Note: the PDK is modified. The flow below ran on ASAP7 with modified .lib files, in which the cells' delays, pin capacitances and power were randomly rescaled. The results are therefore not those of the original ASAP7. The other PDK files (.lef, .gds, wire RC) are unchanged.

<file path="src/rtl/instr_fetch_buffer.sv">
// instr_fetch_buffer
// Fetch front end for the multi-cycle core. Words come from a synchronous-read
// instruction memory and go into a small prefetch FIFO. Decode takes them from
// the FIFO with a valid/ready handshake, and each word carries its PC.
// A redirect flushes the FIFO and restarts fetch at a new address.
// Halt stops new requests, but the FIFO keeps draining to decode.
module instr_fetch_buffer #(
    parameter int DEPTH = 4,
    parameter int AW    = 16,
    parameter int DW    = 16
) (
    input  logic          clk,
    input  logic          reset,
    output logic          imem_en,
    output logic [AW-1:0] imem_addr,
    input  logic [DW-1:0] imem_rdata,
    input  logic          redirect,
    input  logic [AW-1:0] redirect_pc,
    input  logic          halt,
    output logic [DW-1:0] ir,
    output logic [AW-1:0] ir_pc,
    output logic          ir_valid,
    input  logic          ir_ready
);

    localparam int PW = $clog2(DEPTH);
    localparam int CW = PW + 1;

    logic [AW-1:0] fetchPc_q, fetchPc_d;
    logic          inflight_q, inflight_d;
    logic [AW-1:0] inflightPc_q, inflightPc_d;
    logic [PW-1:0] rdPtr_q, rdPtr_d;
    logic [PW-1:0] wrPtr_q, wrPtr_d;
    logic [CW-1:0] count_q, count_d;

    logic [DW-1:0] wordMem_q [DEPTH];
    logic [AW-1:0] pcMem_q   [DEPTH];

    logic          pop;
    logic          push;
    logic          issue;
    logic [CW:0]   pending;

    // Handshake, capture and issue decisions for the current cycle
    always_comb begin
        ir_valid = (count_q != '0);
        ir       = wordMem_q[rdPtr_q];
        ir_pc    = pcMem_q[rdPtr_q];
        pop      = ir_valid && ir_ready;
        // Memory latency is one cycle, so a killed response arrives on the
        // same edge as the redirect and is dropped there.
        push     = inflight_q && !redirect;
        // Count the slots already promised to stored or in-flight words.
        // A pop in this cycle frees one slot before the new word can arrive.
        pending  = {1'b0, count_q} + (CW+1)'(inflight_q) - (CW+1)'(pop);
        // While reset is held low, no request goes out.
        issue    = reset && !halt && !redirect && (pending < (CW+1)'(DEPTH));
        imem_en   = issue;
        imem_addr = fetchPc_q;
    end

    // Next-state for fetch PC, in-flight tracking and FIFO bookkeeping
    always_comb begin
        fetchPc_d    = fetchPc_q;
        inflight_d   = issue;
        inflightPc_d = inflightPc_q;
        rdPtr_d      = rdPtr_q;
        wrPtr_d      = wrPtr_q;
        count_d      = count_q;

        if (issue) begin
            inflightPc_d = fetchPc_q;
        end

        if (redirect) begin
            // The flush also absorbs any pop in the same cycle.
            fetchPc_d = redirect_pc;
            rdPtr_d   = '0;
            wrPtr_d   = '0;
            count_d   = '0;
        end else begin
            if (issue) begin
                fetchPc_d = fetchPc_q + AW'(1);
            end
            if (push) begin
                wrPtr_d = wrPtr_q + PW'(1);
            end
            if (pop) begin
                rdPtr_d = rdPtr_q + PW'(1);
            end
            case ({push, pop})
                2'b10:   count_d = count_q + CW'(1);
                2'b01:   count_d = count_q - CW'(1);
                default: count_d = count_q;
            endcase
        end
    end

    // Control state registers, cleared asynchronously when reset is low
    always_ff @(posedge clk or negedge reset) begin
        if (!reset) begin
            fetchPc_q    <= '0;
            inflight_q   <= 1'b0;
            inflightPc_q <= '0;
            rdPtr_q      <= '0;
            wrPtr_q      <= '0;
            count_q      <= '0;
        end else begin
            fetchPc_q    <= fetchPc_d;
            inflight_q   <= inflight_d;
            inflightPc_q <= inflightPc_d;
            rdPtr_q      <= rdPtr_d;
            wrPtr_q      <= wrPtr_d;
            count_q      <= count_d;
        end
    end

    // FIFO storage. It is cleared on reset so that ir and ir_pc read as zero.
    always_ff @(posedge clk or negedge reset) begin
        if (!reset) begin
            for (int i = 0; i < DEPTH; i++) begin
                wordMem_q[i] <= '0;
                pcMem_q[i]   <= '0;
            end
        end else if (push) begin
            wordMem_q[wrPtr_q] <= imem_rdata;
            pcMem_q[wrPtr_q]   <= inflightPc_q;
        end
    end

endmodule

</file>
<file path="config.mk">
export PLATFORM = asap7
export DESIGN_NAME = instr_fetch_buffer
export DESIGN_NICKNAME = d
export VERILOG_FILES = /design/src/rtl/instr_fetch_buffer.sv
export SDC_FILE = /design/constraint.sdc
export NUM_CORES = 1
export LEC_CHECK = 0
export BC_NLDM_LIB_FILES = /design/modified/asap7sc7p5t_AO_RVT_FF_nldm_211120.lib /design/modified/asap7sc7p5t_INVBUF_RVT_FF_nldm_220122.lib /design/modified/asap7sc7p5t_OA_RVT_FF_nldm_211120.lib /design/modified/asap7sc7p5t_SIMPLE_RVT_FF_nldm_211120.lib /design/modified/asap7sc7p5t_SEQ_RVT_FF_nldm_220123.lib
export BUFFER_PORTS_ARGS = -buffer_cell BUFx2_ASAP7_75t_R
export CAP_MARGIN = 10
export CORE_UTILIZATION = 50
export CORNER = BC
export CTS_CLUSTER_DIAMETER = 10
export DETAILED_ROUTE_END_ITERATION = 12
export GPL_TIMING_DRIVEN = 0
export PLACE_DENSITY = 0.73
export SLEW_MARGIN = 25
export SYNTH_ARGS = -nofsm -noshare
export SYNTH_HDL_FRONTEND = slang
export SYNTH_SLANG_ARGS = --single-unit
</file>
<file path="constraint.sdc">
# times in ps, capacitances in fF
create_clock -name clk -period 280 [get_ports clk]
set_input_delay 84 -clock clk [delete_from_list [all_inputs] [get_ports clk]]
set_output_delay 84 -clock clk [all_outputs]
set_load 1 [all_outputs]
</file>
<file path="asap7_excerpts/config.mk">
# Some lines of asap7/config.mk
# A value set with ?= is a default, which the design's own settings replace.
export DONT_USE_CELLS          = *x1p*_ASAP7* *xp*_ASAP7*
export DONT_USE_CELLS          += SDF* ICG*
export PLACE_DENSITY ?= 0.60
export MIN_ROUTING_LAYER       ?= M2
export MIN_CLK_ROUTING_LAYER   ?= M4
export MAX_ROUTING_LAYER       ?= M7
</file>
<file path="asap7_excerpts/tech.lef">
# Some lines of asap7/lef/asap7_tech_1x_201209.lef
LAYER M2
  TYPE ROUTING ;
  DIRECTION HORIZONTAL ;
  WIDTH 0.018 ;
  PITCH 0.045 0.036 ;
END M2
LAYER M3
  TYPE ROUTING ;
  DIRECTION VERTICAL ;
  PITCH 0.036 ;
  WIDTH 0.018 ;
END M3
LAYER M4
  TYPE ROUTING ;
  DIRECTION HORIZONTAL ;
  PITCH 0.048 ;
  WIDTH 0.024 ;
END M4
LAYER M5
  TYPE ROUTING ;
  DIRECTION VERTICAL ;
  PITCH 0.048 ;
  WIDTH 0.024 ;
END M5
LAYER M6
  TYPE ROUTING ;
  DIRECTION HORIZONTAL ;
  PITCH 0.064 ;
  WIDTH 0.032 ;
END M6
LAYER M7
  TYPE ROUTING ;
  DIRECTION VERTICAL ;
  PITCH 0.064 ;
  WIDTH 0.032 ;
  TYPE ROUTING ;
  DIRECTION VERTICAL ;
END M7
# Some lines of asap7/lef/asap7sc7p5t_28_R_1x_220121a.lef
SITE asap7sc7p5t
  CLASS CORE ;
  SIZE 0.054 BY 0.270 ;
END asap7sc7p5t
</file>
<file path="asap7_excerpts/setRC.tcl">
# Some lines of asap7/setRC.tcl
# kohm/um and fF/um, for estimates until the routed wires are extracted.
set_layer_rc -layer M2 -resistance 4.62311E-02 -capacitance 1.84542E-01
set_layer_rc -layer M3 -resistance 3.63251E-02 -capacitance 1.53955E-01
set_layer_rc -layer M4 -resistance 2.03083E-02 -capacitance 1.89434E-01
set_layer_rc -layer M5 -resistance 1.93005E-02 -capacitance 1.71593E-01
set_layer_rc -layer M6 -resistance 1.18619E-02 -capacitance 1.76146E-01
set_layer_rc -layer M7 -resistance 1.25311E-02 -capacitance 1.47030E-01
set_wire_rc -signal -resistance 3.23151E-02 -capacitance 1.73323E-01
set_wire_rc -clock -resistance 5.13971E-02 -capacitance 1.44549E-01
</file>
<file path="asap7_excerpts/modified/cells.lib">
/* modified .lib: these are not the original PDK's values */
/* An excerpt, not the whole library; the values are the modified ones that the flow read. Cells:
   for some kinds of gate, the type with the most total area after synthesis of the first run. Some
   cells of the worst setup path after layout of the first run are included. Some of that path's
   arcs have their delay table, with only the index points near the path's slews and loads. Where
   several tables fit an arc's edges, the slowest sets its delay; tables that set no delay on this
   path are left out. The other tables are samples, cut to their first index points. All files have
   the units and conditions of the first. Everything else is left out. */
/* /design/modified/asap7sc7p5t_AO_RVT_FF_nldm_211120.lib (modified) */
library (asap7sc7p5t_AO_RVT_FF_nldm_211120) {
  delay_model : table_lookup;
  capacitive_load_unit (1,ff);
  leakage_power_unit : "1pW";
  time_unit : "1ps";
  voltage_unit : "1V";
  nom_voltage : 0.77;
  lu_table_template (delay_template_7x7_x1) {
    variable_1 : input_net_transition;
    variable_2 : total_output_net_capacitance;
  }
  power_lut_template (power_template_7x7_x1) {
    variable_1 : input_transition_time;
    variable_2 : total_output_net_capacitance;
  }
  cell (AO21x1_ASAP7_75t_R) {
    area : 0.08748;
    leakage_power () {
      value : 50.0292;
    }
    pin (Y) {
      direction : output;
      function : "(A1 * A2) + (B)";
      internal_power () {
        related_pin : "B";
        when : "(!A1 * !A2)";
        rise_power (power_template_7x7_x1) {
          index_1 ("5, 10, 20");
          index_2 ("0.72, 1.44");
          values ( \
            "0.117089, 0.122598", \
            "0.111467, 0.116", \
            "0.108175, 0.112284" \
          );
        }
      }
    }
    pin (A1) {
      direction : input;
      capacitance : 0.694409;
    }
    pin (A2) {
      direction : input;
      capacitance : 0.710274;
    }
    pin (B) {
      direction : input;
      capacitance : 0.710599;
    }
  }
  cell (AOI22x1_ASAP7_75t_R) {
    area : 0.1458;
    pin (Y) {
      direction : output;
      function : "(!A1 * !B1) + (!A1 * !B2) + (!A2 * !B1) + (!A2 * !B2)";
      timing () {
        related_pin : "B2";
        timing_sense : negative_unate;
        timing_type : combinational;
        when : "(!A1 * A2 * B1)";
        cell_rise (delay_template_7x7_x1) {
          index_1 ("20, 40");
          index_2 ("1.44, 2.88");
          values ( \
            "18.307, 23.5771", \
            "22.3557, 28.4911" \
          );
        }
      }
    }
    pin (A1) {
      direction : input;
      capacitance : 1.34278;
    }
    pin (A2) {
      direction : input;
      capacitance : 1.49516;
    }
    pin (B1) {
      direction : input;
      capacitance : 1.23557;
    }
    pin (B2) {
      direction : input;
      capacitance : 1.39839;
    }
  }
}
/* /design/modified/asap7sc7p5t_INVBUF_RVT_FF_nldm_220122.lib (modified) */
library (asap7sc7p5t_INVBUF_RVT_FF_nldm_211120) {
  lu_table_template (delay_template_7x7_x1) {
    variable_1 : input_net_transition;
    variable_2 : total_output_net_capacitance;
  }
  cell (BUFx2_ASAP7_75t_R) {
    area : 0.0729;
    leakage_power () {
      value : 72.1922;
    }
    pin (Y) {
      direction : output;
      function : "A";
    }
    pin (A) {
      direction : input;
      capacitance : 0.496256;
    }
  }
  cell (BUFx6f_ASAP7_75t_R) {
    area : 0.1458;
    pin (Y) {
      direction : output;
      function : "A";
      timing () {
        related_pin : "A";
        timing_sense : positive_unate;
        timing_type : combinational;
        cell_fall (delay_template_7x7_x1) {
          index_1 ("5, 10, 20");
          index_2 ("2.88, 5.76");
          values ( \
            "14.461, 16.4833", \
            "16.5727, 18.5803", \
            "20.3863, 22.425" \
          );
        }
      }
    }
    pin (A) {
      direction : input;
      capacitance : 1.14652;
    }
  }
  cell (INVx1_ASAP7_75t_R) {
    area : 0.04374;
    leakage_power () {
      value : 35.5517;
    }
    pin (Y) {
      direction : output;
      function : "!A";
    }
    pin (A) {
      direction : input;
      capacitance : 0.683716;
    }
  }
  cell (INVx4_ASAP7_75t_R) {
    area : 0.08748;
    pin (Y) {
      direction : output;
      function : "!A";
      timing () {
        related_pin : "A";
        timing_sense : negative_unate;
        timing_type : combinational;
        cell_fall (delay_template_7x7_x1) {
          index_1 ("10, 20, 40");
          index_2 ("2.88, 5.76, 11.52");
          values ( \
            "8.50985, 11.7459, 16.9356", \
            "10.6951, 14.9166, 21.4199", \
            "13.3822, 19.0849, 27.7638" \
          );
        }
      }
    }
    pin (A) {
      direction : input;
      capacitance : 2.5933;
    }
  }
}
/* /design/modified/asap7sc7p5t_OA_RVT_FF_nldm_211120.lib (modified) */
library (asap7sc7p5t_OA_RVT_FF_nldm_211120) {
  lu_table_template (delay_template_7x7_x1) {
    variable_1 : input_net_transition;
    variable_2 : total_output_net_capacitance;
  }
  cell (OA21x2_ASAP7_75t_R) {
    area : 0.10206;
    leakage_power () {
      value : 78.1394;
    }
    pin (Y) {
      direction : output;
      function : "(A1 * B) + (A2 * B)";
      timing () {
        related_pin : "A1";
        timing_sense : positive_unate;
        timing_type : combinational;
        cell_rise (delay_template_7x7_x1) {
          index_1 ("5, 10");
          index_2 ("1.44, 2.88, 5.76");
          values ( \
            "23.3545, 27.1333, 33.6059", \
            "25.5368, 29.3164, 35.784" \
          );
        }
      }
    }
    pin (A1) {
      direction : input;
      capacitance : 0.525603;
    }
    pin (A2) {
      direction : input;
      capacitance : 0.551216;
    }
    pin (B) {
      direction : input;
      capacitance : 0.540873;
    }
  }
}
/* /design/modified/asap7sc7p5t_SIMPLE_RVT_FF_nldm_211120.lib (modified) */
library (asap7sc7p5t_SIMPLE_RVT_FF_nldm_250407) {
  lu_table_template (delay_template_7x7) {
    variable_1 : input_net_transition;
    variable_2 : total_output_net_capacitance;
  }
  power_lut_template (power_template_7x7) {
    variable_1 : input_transition_time;
    variable_2 : total_output_net_capacitance;
  }
  cell (AND2x2_ASAP7_75t_R) {
    area : 0.08748;
    cell_leakage_power : 53.9198;
    leakage_power () {
      value : 53.9198;
    }
    pin (Y) {
      direction : output;
      function : "(A * B)";
      timing () {
        related_pin : "A";
        timing_sense : positive_unate;
        timing_type : combinational;
        cell_rise (delay_template_7x7) {
          index_1 ("5, 10, 20");
          index_2 ("1.44, 2.88");
          values ( \
            "16.7122, 19.5738", \
            "17.8277, 20.6866", \
            "19.8184, 22.6925" \
          );
        }
      }
    }
    pin (A) {
      direction : input;
      capacitance : 0.503319;
    }
    pin (B) {
      direction : input;
      capacitance : 0.51354;
    }
  }
  cell (NAND2x1_ASAP7_75t_R) {
    area : 0.08748;
    cell_leakage_power : 73.753;
    leakage_power () {
      value : 73.753;
    }
    pin (Y) {
      direction : output;
      function : "(!A) + (!B)";
      timing () {
        related_pin : "A";
        timing_sense : negative_unate;
        timing_type : combinational;
        cell_rise (delay_template_7x7) {
          index_1 ("5, 10");
          index_2 ("0.72, 1.44, 2.88");
          values ( \
            "9.07328, 11.4159, 15.9697", \
            "10.991, 13.3476, 17.9324" \
          );
        }
      }
      internal_power () {
        related_pin : "B";
        rise_power (power_template_7x7) {
          index_1 ("5, 10, 20");
          index_2 ("0.72, 1.44");
          values ( \
            "0.251222, 0.274667", \
            "0.22913, 0.24947", \
            "0.221319, 0.233488" \
          );
        }
      }
    }
    pin (A) {
      direction : input;
      capacitance : 1.08977;
    }
    pin (B) {
      direction : input;
      capacitance : 1.09136;
    }
  }
  cell (NOR2x1_ASAP7_75t_R) {
    area : 0.08748;
    cell_leakage_power : 44.4967;
    leakage_power () {
      value : 44.4967;
    }
    pin (Y) {
      direction : output;
      function : "(!A * !B)";
      timing () {
        related_pin : "A";
        timing_sense : negative_unate;
        timing_type : combinational;
        cell_rise (delay_template_7x7) {
          index_1 ("5, 10, 20");
          index_2 ("0.72, 1.44");
          values ( \
            "8.92376, 11.4083", \
            "10.5267, 13.0905", \
            "12.5917, 15.6485" \
          );
        }
      }
    }
    pin (A) {
      direction : input;
      capacitance : 1.25286;
    }
    pin (B) {
      direction : input;
      capacitance : 1.26982;
    }
  }
  cell (OR2x2_ASAP7_75t_R) {
    area : 0.08748;
    pin (Y) {
      direction : output;
      function : "(A) + (B)";
      timing () {
        related_pin : "B";
        timing_sense : positive_unate;
        timing_type : combinational;
        cell_rise (delay_template_7x7) {
          index_1 ("20, 40");
          index_2 ("2.88, 5.76");
          values ( \
            "25.2027, 30.3874", \
            "30.1116, 35.3798" \
          );
        }
      }
    }
    pin (A) {
      direction : input;
      capacitance : 0.67746;
    }
    pin (B) {
      direction : input;
      capacitance : 0.67501;
    }
  }
  cell (OR3x1_ASAP7_75t_R) {
    area : 0.08748;
    cell_leakage_power : 56.7892;
    leakage_power () {
      value : 56.7892;
    }
    pin (Y) {
      direction : output;
      function : "(A) + (B) + (C)";
    }
    pin (A) {
      direction : input;
      capacitance : 0.77136;
    }
    pin (B) {
      direction : input;
      capacitance : 0.723561;
    }
    pin (C) {
      direction : input;
      capacitance : 0.762596;
    }
  }
  cell (TIEHIx1_ASAP7_75t_R) {
    area : 0.04374;
    cell_leakage_power : 0.951331;
    leakage_power () {
      value : 0.951331;
    }
    pin (H) {
      direction : output;
      function : "1";
    }
  }
  cell (XOR2x2_ASAP7_75t_R) {
    area : 0.16038;
    cell_leakage_power : 143.525;
    leakage_power () {
      value : 143.525;
    }
    pin (Y) {
      direction : output;
      function : "(A * !B) + (!A * B)";
      timing () {
        related_pin : "A";
        timing_sense : non_unate;
        timing_type : combinational;
        cell_rise (delay_template_7x7) {
          index_1 ("5, 10, 20");
          index_2 ("1.44, 2.88, 5.76");
          values ( \
            "25.1139, 27.9245, 32.7092", \
            "26.7091, 29.5243, 34.3079", \
            "29.4835, 32.3011, 37.0877" \
          );
        }
      }
    }
    pin (A) {
      direction : input;
      capacitance : 0.806619;
    }
    pin (B) {
      direction : input;
      capacitance : 0.876209;
    }
  }
}
/* /design/modified/asap7sc7p5t_SEQ_RVT_FF_nldm_220123.lib (modified) */
library (asap7sc7p5t_SEQ_RVT_FF_nldm_220123) {
  lu_table_template (delay_template_7x7) {
    variable_1 : input_net_transition;
    variable_2 : total_output_net_capacitance;
  }
  power_lut_template (passive_power_template_7x1) {
    variable_1 : input_transition_time;
  }
  cell (DFFASRHQNx1_ASAP7_75t_R) {
    area : 0.37908;
    leakage_power () {
      value : 120.123;
    }
    pin (QN) {
      direction : output;
      function : "IQN";
      timing () {
        related_pin : "CLK";
        timing_sense : non_unate;
        timing_type : rising_edge;
        cell_fall (delay_template_7x7) {
          index_1 ("10, 20, 40");
          index_2 ("0.72, 1.44");
          values ( \
            "67.7372, 74.7207", \
            "72.7251, 79.6975", \
            "80.1123, 87.0788" \
          );
        }
      }
    }
    pin (CLK) {
      direction : input;
      capacitance : 0.407553;
      internal_power () {
        when : "(!D * !RESETN * !SETN * !QN)";
        rise_power (passive_power_template_7x1) {
          index_1 ("5, 10");
          values ( \
            "0.264255, 0.260431" \
          );
        }
      }
    }
    pin (D) {
      direction : input;
      capacitance : 0.504977;
    }
    pin (RESETN) {
      direction : input;
      capacitance : 0.650356;
    }
    pin (SETN) {
      direction : input;
      capacitance : 0.943213;
    }
    ff (IQN,IQNN) {
      clear : "!SETN";
      clocked_on : "CLK";
      next_state : "!D";
      preset : "!RESETN";
    }
  }
}
</file>
The following results are with the modified .lib, not the original.
-- Word level (Yosys, flattened, before mapping)
Index checks and enable logic that the tools add are counted.
- bits of input ports: 37
- register bits: 168
- word-level logic and storage cells: 60
- add/subtract/negate cells: 7
- eq/ne operators: 2
- reductions and logical operators: 13
- mux-type cells: 18
- bitwise gates (word level): 2
- order comparisons: 4
- operators with widths (cell ; count):
    $bwmux W64 ; 2
    $mux W16 ; 7
    $bmux W16 S2 ; 2
    $demux W16 S2 ; 1
    $add A16 B1 Y16 const B ; 1
    $mux W2 ; 4
    $ge A3 B3 Y1 const B ; 2
    $logic_and A1 B1 Y1 ; 6
    $not A2 Y3 ; 2
    $pmux W3 S2 ; 1
    $reduce_bool A2 Y1 ; 3
    $reduce_bool A3 Y1 ; 2
    $add A2 B1 Y2 const B ; 2
    $add A3 B1 Y4 ; 1
    $lt A4 B3 Y1 const B ; 1
    $sub A4 B1 Y4 ; 1
    $add A3 B1 Y3 const B ; 1
    $lt A3 B1 Y1 const B ; 1
    $mux W3 ; 1
    $sub A3 B1 Y3 const B ; 1
    $eq A2 B1 Y1 const B ; 1
    $eq A2 B2 Y1 const B ; 1
    $logic_not A1 Y1 ; 2

-- Longest topological paths before layout
Gate-level depths: netlist of the first run.
- depth in word-level cells: 7
- mapped depth: 8
- gate-level depth less buffers: 6

-- Worst setup path before layout of the first run
Ideal clock, no wire load.
- path type: register to register
- start point: reg fetchPc_q[0] (netlist: imem_addr[0])
- end point: reg fetchPc_q[14] (netlist: imem_addr[14])
- arrival time: 284.3 ps
- data required time: 253.2 ps
- buffers on the path: 0
- stages on the path, launching flop included: 6
- slack: -31.1 ps
- path through: DFFASRHQNx1 > OR4x2 > OR4x2 > OR3x1 > INVx1 > AO221x1
- word-level cells in the longest chain between the ends: 3
- ends and longest elaborated chain (what ; RTL line ; RTL):
    start: declaration ; 29 ; logic [AW-1:0] fetchPc_q, fetchPc_d;
    start signal: assignment ; 109 ; fetchPc_q <= fetchPc_d;
    $add A16 B1 Y16 ; 83 ; fetchPc_d = fetchPc_q + AW'(1);
    $mux W16 ; 82 ; if (issue) begin
    $mux W16 ; 75 ; if (redirect) begin
No other way between the ends. The select of a mux whose other input is x is not followed.
A chain may end at the register's enable or synchronous reset.

-- Worst setup path after layout of the first run
- start point: reg count_q[0]
- end point: out imem_en
- word-level cells in the longest chain between the ends: 5
- elaborated cells between the ends (all ways): 6
- classes of those cells: 2 x add/sub; 1 x order compare; 3 x reduce/logical
- ends and longest elaborated chain (what ; RTL line ; RTL):
    start: declaration ; 34 ; logic [CW-1:0] count_q, count_d;
    start signal: assignment ; 114 ; count_q <= count_d;
    parallel branches: the longest is 2 deep, another holds $add A3 B1 Y4 ; -- ;
    $sub A4 B1 Y4 (*) ; 55 ; pending = {1'b0, count_q} + (CW+1)'(inflight_q) - (CW+1)'(pop);
    $lt A4 B3 Y1 (*) ; 57 ; issue = reset && !halt && !redirect && (pending < (CW+1)'(DEPTH));
    $logic_and A1 B1 Y1 (*) ; 57 ;
    end: declaration ; 14 ; output logic imem_en,
Every way passes the cells marked *.

-- Cells and area after synthesis of the first run, for the excerpt's cell types
- instances and area (cell type ; count ; area (µm²)):
    DFFASRHQNx1 ; 168 ; 63.685
    AO21x1 ; 150 ; 13.122
    NAND2x1 ; 80 ; 6.998
    AND2x2 ; 73 ; 6.386
    NOR2x1 ; 70 ; 6.124
    OA21x2 ; 47 ; 4.797
    BUFx2 ; 61 ; 4.447
    INVx1 ; 92 ; 4.024
    OR3x1 ; 11 ; 0.962
    XOR2x2 ; 4 ; 0.642
    OR2x2 ; 5 ; 0.437
    AOI22x1 ; 1 ; 0.146
    INVx4 ; 1 ; 0.087
    TIEHIx1 ; 1 ; 0.044
    other types (15) ; 111 ; 12.889
    total ; 875 ; 124.790

-- Worst setup path after layout of the first run, arc by arc
Extracted parasitics: loads include the wires, and delays are computed at the effective capacitance, not at the whole load.
- path type: register to output
- clock arrival at the launching flip-flop: 75.5 ps
- arc by arc (cell type ; arc ; edge in and out ; input wire delay (ps) ; slew at the input (ps) ; output load (fF) ; cell delay (ps) ; arrival at the output (ps)):
    DFFASRHQNx1 ; CLK to QN ; rise to fall ; 0.0 ; 16.4 ; 0.74 ; 71.1 ; 146.6
    BUFx3 ; A to Y ; fall to fall ; 0.1 ; 25.3 ; 3.72 ; 25.3 ; 172.0
    OR3x1 ; C to Y ; fall to fall ; 0.5 ; 12.9 ; 2.34 ; 32.8 ; 205.2
    AOI22x1 ; B2 to Y ; fall to rise ; 0.2 ; 21.2 ; 2.28 ; 21.5 ; 227.0
    OR2x2 ; B to Y ; rise to rise ; 0.3 ; 36.5 ; 3.92 ; 30.9 ; 258.2
    INVx4 ; A to Y ; rise to fall ; 0.6 ; 20.1 ; 1.98 ; 9.3 ; 268.2
    BUFx6f ; A to Y ; fall to fall ; 0.2 ; 10.6 ; 4.29 ; 17.6 ; 286.0
    BUFx6f ; A to Y ; fall to fall ; 0.4 ; 9.1 ; 1.20 ; 15.0 ; 301.4
- arrival time: 301.5 ps
- data required time: 196.0 ps
- slack: -105.5 ps

The following results are with the modified .lib, not the original.
==> results of run 1 <==
==> metal layers <==
metal  GRT usage (%)  vias up
M7                 0        -
M2             26.73     5290
M6                 0        0
M3             22.57      759
M5             2.223        0
M4             2.786       74
M1                 -     3472
==> cell type report <==
type	instances	area (µm²)
plain buffers	63	7.480
clock buffers	19	3.616
clock inverters	13	1.137
fillers	1250	85.02
inverters	93	4.243
multi-input cells	549	52.81
flip-flops and latches	168	63.69
well taps	116	3.383
tie cells	168	7.348
repair buffers	201	18.21
==> power by group <==
group | internal, µW | switching, µW | total [µW]
Clock | 256 | 328 | 584
Combinational | 505 | 469 | 974
Sequential | 703 | 91.7 | 795
==> cells by family (layout without fill, tap and decap cells) <==
family                 count (synthesis)  in the layout  share of synthesized area, %
other                                  1            168                       0.03505
buffers and inverters                157            389                         7.069
flip-flops                           168            168                         51.03
AND/OR/NAND/NOR                      259            259                         18.31
AO/OA/AOI/OAI                        284            284                         22.78
XOR/XNOR                               6              6                        0.7711
==> repair_timing <==
action,4_1_cts,5_1_grt
hold buffers,2,0
pin swaps,6,12
resized for setup,106,38
setup buffers,87,22
endpoints found under the setup margin,158,170
gates cloned,5,1
hold endpoints to repair,24,0
==> final timing paths <==
kind	from	to	slack (ps)
setup / recovery	count_q[0]	imem_en	-106
min in group clk	imem_rdata[11]	wordMem_q[43]	22
hold reg to reg	pcMem_q[24]	pcMem_q[24]	70
hold / removal	reset	wordMem_q[9]	6
max in group asynchronous	reset	pcMem_q[38]	227
setup reg to reg	count_q[0]	imem_addr[12]	-29
==> registers in the layout, summed over array words and instances (netlist names) <==
name,count
imem_addr,16
inflight_q,1
rdPtr_q,2
wrPtr_q,2
pcMem_q,64
wordMem_q,64
inflightPc_q,16
count_q,3
==> metrics by stage <==
| stage | instance area (µm²) | setup WS [ps] | std cells | total power, µW | hold WS (ps) |
|---|---|---|---|---|---|
| 2_1_floorplan | 132.5 | -27.47 | 1042 | 1408 | 53.91 |
| 3_3_place_gp | 142.2 | -304.0 | 1244 | 1616 | 68.96 |
| 3_5_place_dp | 142.9 | -124.8 | 1246 | 1616 | 69.35 |
| 4_1_cts | 158.6 | -101.3 | 1369 | 2318 | 8.359 |
| 5_1_grt | 161.9 | -114.8 | 1390 | 2435 | 6.813 |
| 6_report | 161.9 | -105.5 | 1390 | 2352 | 6.031 |
==> cell usage in the layout (no fill, tap or decap), types with 8 or more instances in the layout <==
cell           n
OA211x2       32
BUFx3        140
NAND2x1       80
INVx1         85
OA21x2        47
AND3x1         9
AND2x2        71
BUFx2         81
AO21x1       150
BUFx10        16
BUFx6f        24
BUFx4f         8
DFFASRHQNx1  168
AO32x1         9
BUFx12f        9
NOR2x1        64
AOI21x1       35
OR3x1         10
TIEHIx1      168
==> reports/qor.yml, run 1 <==
fin_ws_ps: -105.5
start_kind: "flip-flop"
synth-seq-cells: 168
clock_sinks: 168
postSynthCellCount: 875
status: "complete, but fails checks"
final_max_slew_viol_count: 0
yosys-top-cells-count: "DFFASRHQNx1, AO21x1, INVx1, NAND2x1, AND2x2"
grt_pass1_wl_mm: 4.499
cp_max_fo: 4
drive_gt1_share_pct: 37.68
drt-pass1-iter-count: 4
gr-usage-all-layers_pct: 11.06
num_antenna_cells: 0
final_nets: 1298
gp_congestion: 0.5712
synthMostInstantiatedCell: "DFFASRHQNx1"
cts_max_level: 4
grt_pass1_vias: 8625
fp-row-count: 58
worstSetupPathType: "reg2out"
core_area_um2: 246.9
m2_length_mm: 1.046
avgRoutedWirePerCell_um: 2.108
hpwl_mm: 1.846
yosysWarnings: 1
power_density_nw_per_um2: 14530
drt-initial-drc-count: 188
min_period_over_period_pct: 137.7
die_x_um: 17.80
netlist_area_um2: 124.8
crit_top_cell: "BUFx6f"
portBuffers: 86
layout_min_cycle_time_ps: 385.5
ios: 87
utilization_pct: 65.57
clk_pin_slew_ps: 16
synth_cell_types: 29
worstPathArrival_ps: 302
cts-root-buf: "BUFx4"
cts_buffers: 17
grt_max_degree: 56
ys_async_sr_fraction_pct: 100.0
wl_m4_um: 362
power_leakage_uw: 0.07240
critical_path.slowest_cell: "DFFASRHQNx1"
rsz0062_at_grt: "yes"
yosysTopAreaCell: "DFFASRHQNx1"
drc: 0
peakVddDrop_mv: 5.668
wl_m3_mm: 1.456
synth-main-ff-cell: "DFFASRHQNx1"
antenna_left: 0
hold_violations: 0
area_delta_synth_final_pct: 29.75
required_ps: 196
reg2regPathDepth: 10
violations: "setup timing"
setup_tns_ps: -3865
synthDominantCellAreaShare_pct: 51.03
cts_buffer_depth: 2
endpoint_kind: "output pin"
cts_tree: "done"
fp.dieH_um: 17.80
start_util_pct: 50.54
maxCapViolations: 0
viasPerCell: 6.903
top_layer_used: "M5"
setup_viol: 84
hold_path_class: "in2async"
crit_path_cell_trace: "BUFx3 > OR3x1 > AOI22x1 > OR2x2 > INVx4 > BUFx6f > BUFx6f"
synth_seq_area_share_pct: 51.03
syn_avg_cell_area_um2: 0.1426
finClkSkew_ps: 5.655
wirelength_mm: 2.930
vias: 9595
relSlewSlack_pct: 66.53
crit_buf_inv: 4
grt_overflow: 0
worst_pin_slew_ps: 107.1
dieArea_um2: 316.8
fmax_mhz: 2594
worst_path_dominant_cell_family: "flip-flops"
cp_num_cells: 7
netlist_top_cells_area: "DFFASRHQNx1, AO21x1, NAND2x1"
max_stage_delay_ps: 71
insertion_delay_ps: 77
Power figures use the tool's default switching activity.
==> inputs of run 2 (changes only) <==
HOLD_SLACK_MARGIN = 3.0   (was not set)
RECOVER_POWER = 50   (was not set)
The following results are with the modified .lib, not the original.
==> run 2 against run 1 <==
  * The run still ends with setup timing unresolved
  * Via count is 0.33% lower
  * Flip-flop and latch count stayed put
  * Final cell count hardly changed
  * First-iteration DRC count is 7.4% higher
  * Non-clock buffer count is 1 lower
  * Power hardly changed
  * Core utilization is 0.20 points lower
  * Critical path depth stayed put
  * Clock skew is 0.81 ps lower
  * Maximum frequency is 0.16% lower
  * Hold slack better by 16 ps
  * Critical path type unchanged
==> reports/qor.yml, run 2 (synthesized netlist as in run 1, its figures left out) <==
finClkSkew_ps: 4.840
avgRoutedWirePerCell_um: 2.099
endpoint_kind: "output pin"
peakVddDrop_mv: 5.491
p_switching_uw: 888.5
area_delta_synth_final_pct: 29.35
hold_violations: 0
m2_length_mm: 1.034
grt_pass1_vias: 8607
setup_viol: 85
required_ps: 196
cts-root-buf: "BUFx4"
power_leakage_uw: 0.07196
r2r-start: "count_q[0]"
power_frac_seq_pct: 33.8
clk_pin_slew_ps: 17
ios: 87
swShare_pct: 37.79
layout_min_cycle_time_ps: 386.1
min_period_over_period_pct: 137.9
hpwl_mm: 1.846
drive_gt1_share_pct: 37.63
crit_start: "count_q[0]"
rsz0062_at_grt: "yes"
wirelength_mm: 2.915
crit_path_end: "imem_en"
setup_tns_ps: -3877
grt_overflow: 0
viasPerCell: 6.885
wl_m3_mm: 1.452
r2r_end: "imem_addr[12]"
cts_buffer_depth: 2
status: "complete, but fails checks"
final_nets: 1297
vias: 9563
core_area_um2: 246.9
num_antenna_cells: 0
insertion_delay_ps: 76
reg2regPathDepth: 10
mostFrequentLayoutCells: "DFFASRHQNx1, TIEHIx1, AO21x1"
clock_sinks: 168
worstPathArrival_ps: 302
p_int_uw: 1462
cts_tree: "done"
preCtsSetupSlack_ps: -124.8
fp.dieH_um: 17.80
drc: 0
power.share.clock_pct: 24.8
reg_top3: "pcMem_q x64, wordMem_q x64"
grt_pass1_wl_mm: 4.480
start_util_pct: 50.54
portBuffers: 86
power.total_uw: 2351
drt-initial-drc-count: 202
gp_congestion: 0.5712
maxCapViolations: 0
power_density_nw_per_um2: 14560
drt-pass1-iter-count: 3
worst_pin_slew_ps: 212.3
fillCellCount: 1253
fmax_mhz: 2590
cp_max_fo: 4
hold-worst-slack_ps: 22.01
die_x_um: 17.80
cts_buffers: 17
start_kind: "flip-flop"
worstSetupPathType: "reg2out"
fin_ws_ps: -106.1
relSlewSlack_pct: 33.65
pwr-share-comb_pct: 41.3
cts_max_level: 4
antenna_left: 0
hp-start: "imem_rdata[11]"
fp-row-count: 58
violations: "setup timing"
dieArea_um2: 316.8
gr-usage-all-layers_pct: 11.00
grt_max_degree: 56
ff2ff_setup_slack_ps: -30
wl_m4_um: 367
hold_path_class: "in2reg"
final_max_slew_viol_count: 0
run 2: cell types whose count changed in the layout (fill, tap and decap cells not counted), sizes merged:
cell / previous run / this run
BUF: 283 / 282
run 2: how the worst min path moves through the flow:
| stage | end | depth (start not counted) |
|---|---|---|
| 2_1_floorplan | count_q[0] | 0 |
| 3_3_place_gp | pcMem_q[25] | 1 |
| 3_5_place_dp | pcMem_q[24] | 1 |
| 4_1_cts | wordMem_q[9] | 2 |
| 5_1_grt | imem_addr[8] | 2 |
| 6_report | wordMem_q[43] | 2 |
run 2: timing repair:
action	in CTS	in global routing
hold endpoints to repair	49	0
pin swaps	6	12
endpoints found under the setup margin	158	170
resized for setup	106	38
setup buffers	87	22
gates cloned	5	1
hold buffers	1	0
run 2: metal layers:
layer | part of all wire (%) | GRT usage [%] | vias up
M5 | 2.1 | 2.110 | 0
M4 | 13 | 2.810 | 76
M7 | 0 | 0 | -
M1 | - | - | 3470
M3 | 50 | 22.47 | 783
M6 | 0 | 0 | 0
M2 | 35 | 26.62 | 5234
run 2: final cells by class:
| type | instances | area [µm²] | area share (%) |
|---|---|---|---|
| clock buffers | 19 | 3.616 | 2.240 |
| flip-flops and latches | 168 | 63.69 | 39.45 |
| repair buffers | 200 | 17.71 | 10.97 |
| multi-input cells | 549 | 52.81 | 32.72 |
| plain buffers | 63 | 7.480 | 4.634 |
| tie cells | 168 | 7.348 | 4.552 |
| inverters | 93 | 4.243 | 2.628 |
| well taps | 116 | 3.383 | 2.096 |
| clock inverters | 13 | 1.137 | 0.7045 |
run 2: worst max-delay path: stages (launching register included):
cell and delay, ps:
DFFASRHQNx1 71, BUFx3 25, OR3x1 33, AOI22x1 22, OR2x2 31, INVx4 9
BUFx6f 18, BUFx6f 15
run 2: metrics by stage:
step | cell area [µm²] | cells | util [%]
floorplan | 132.5 | 1042 | -
global placement | 142.2 | 1244 | 57.58
detailed placement | 142.9 | 1246 | 57.85
CTS | 158.6 | 1368 | 64.21
global route | 161.4 | 1389 | 65.37
finish | 161.4 | 1389 | 65.37
run 2: power groups by stage:
stage                     combinational (µW)  sequential, µW  clock [µW]
after floorplan                          607             801           0
after global placement                   797             819           0
after detailed placement                 802             814           0
after CTS                                937             793         588
after global routing                    1020             802         612
final                                    972             795         584
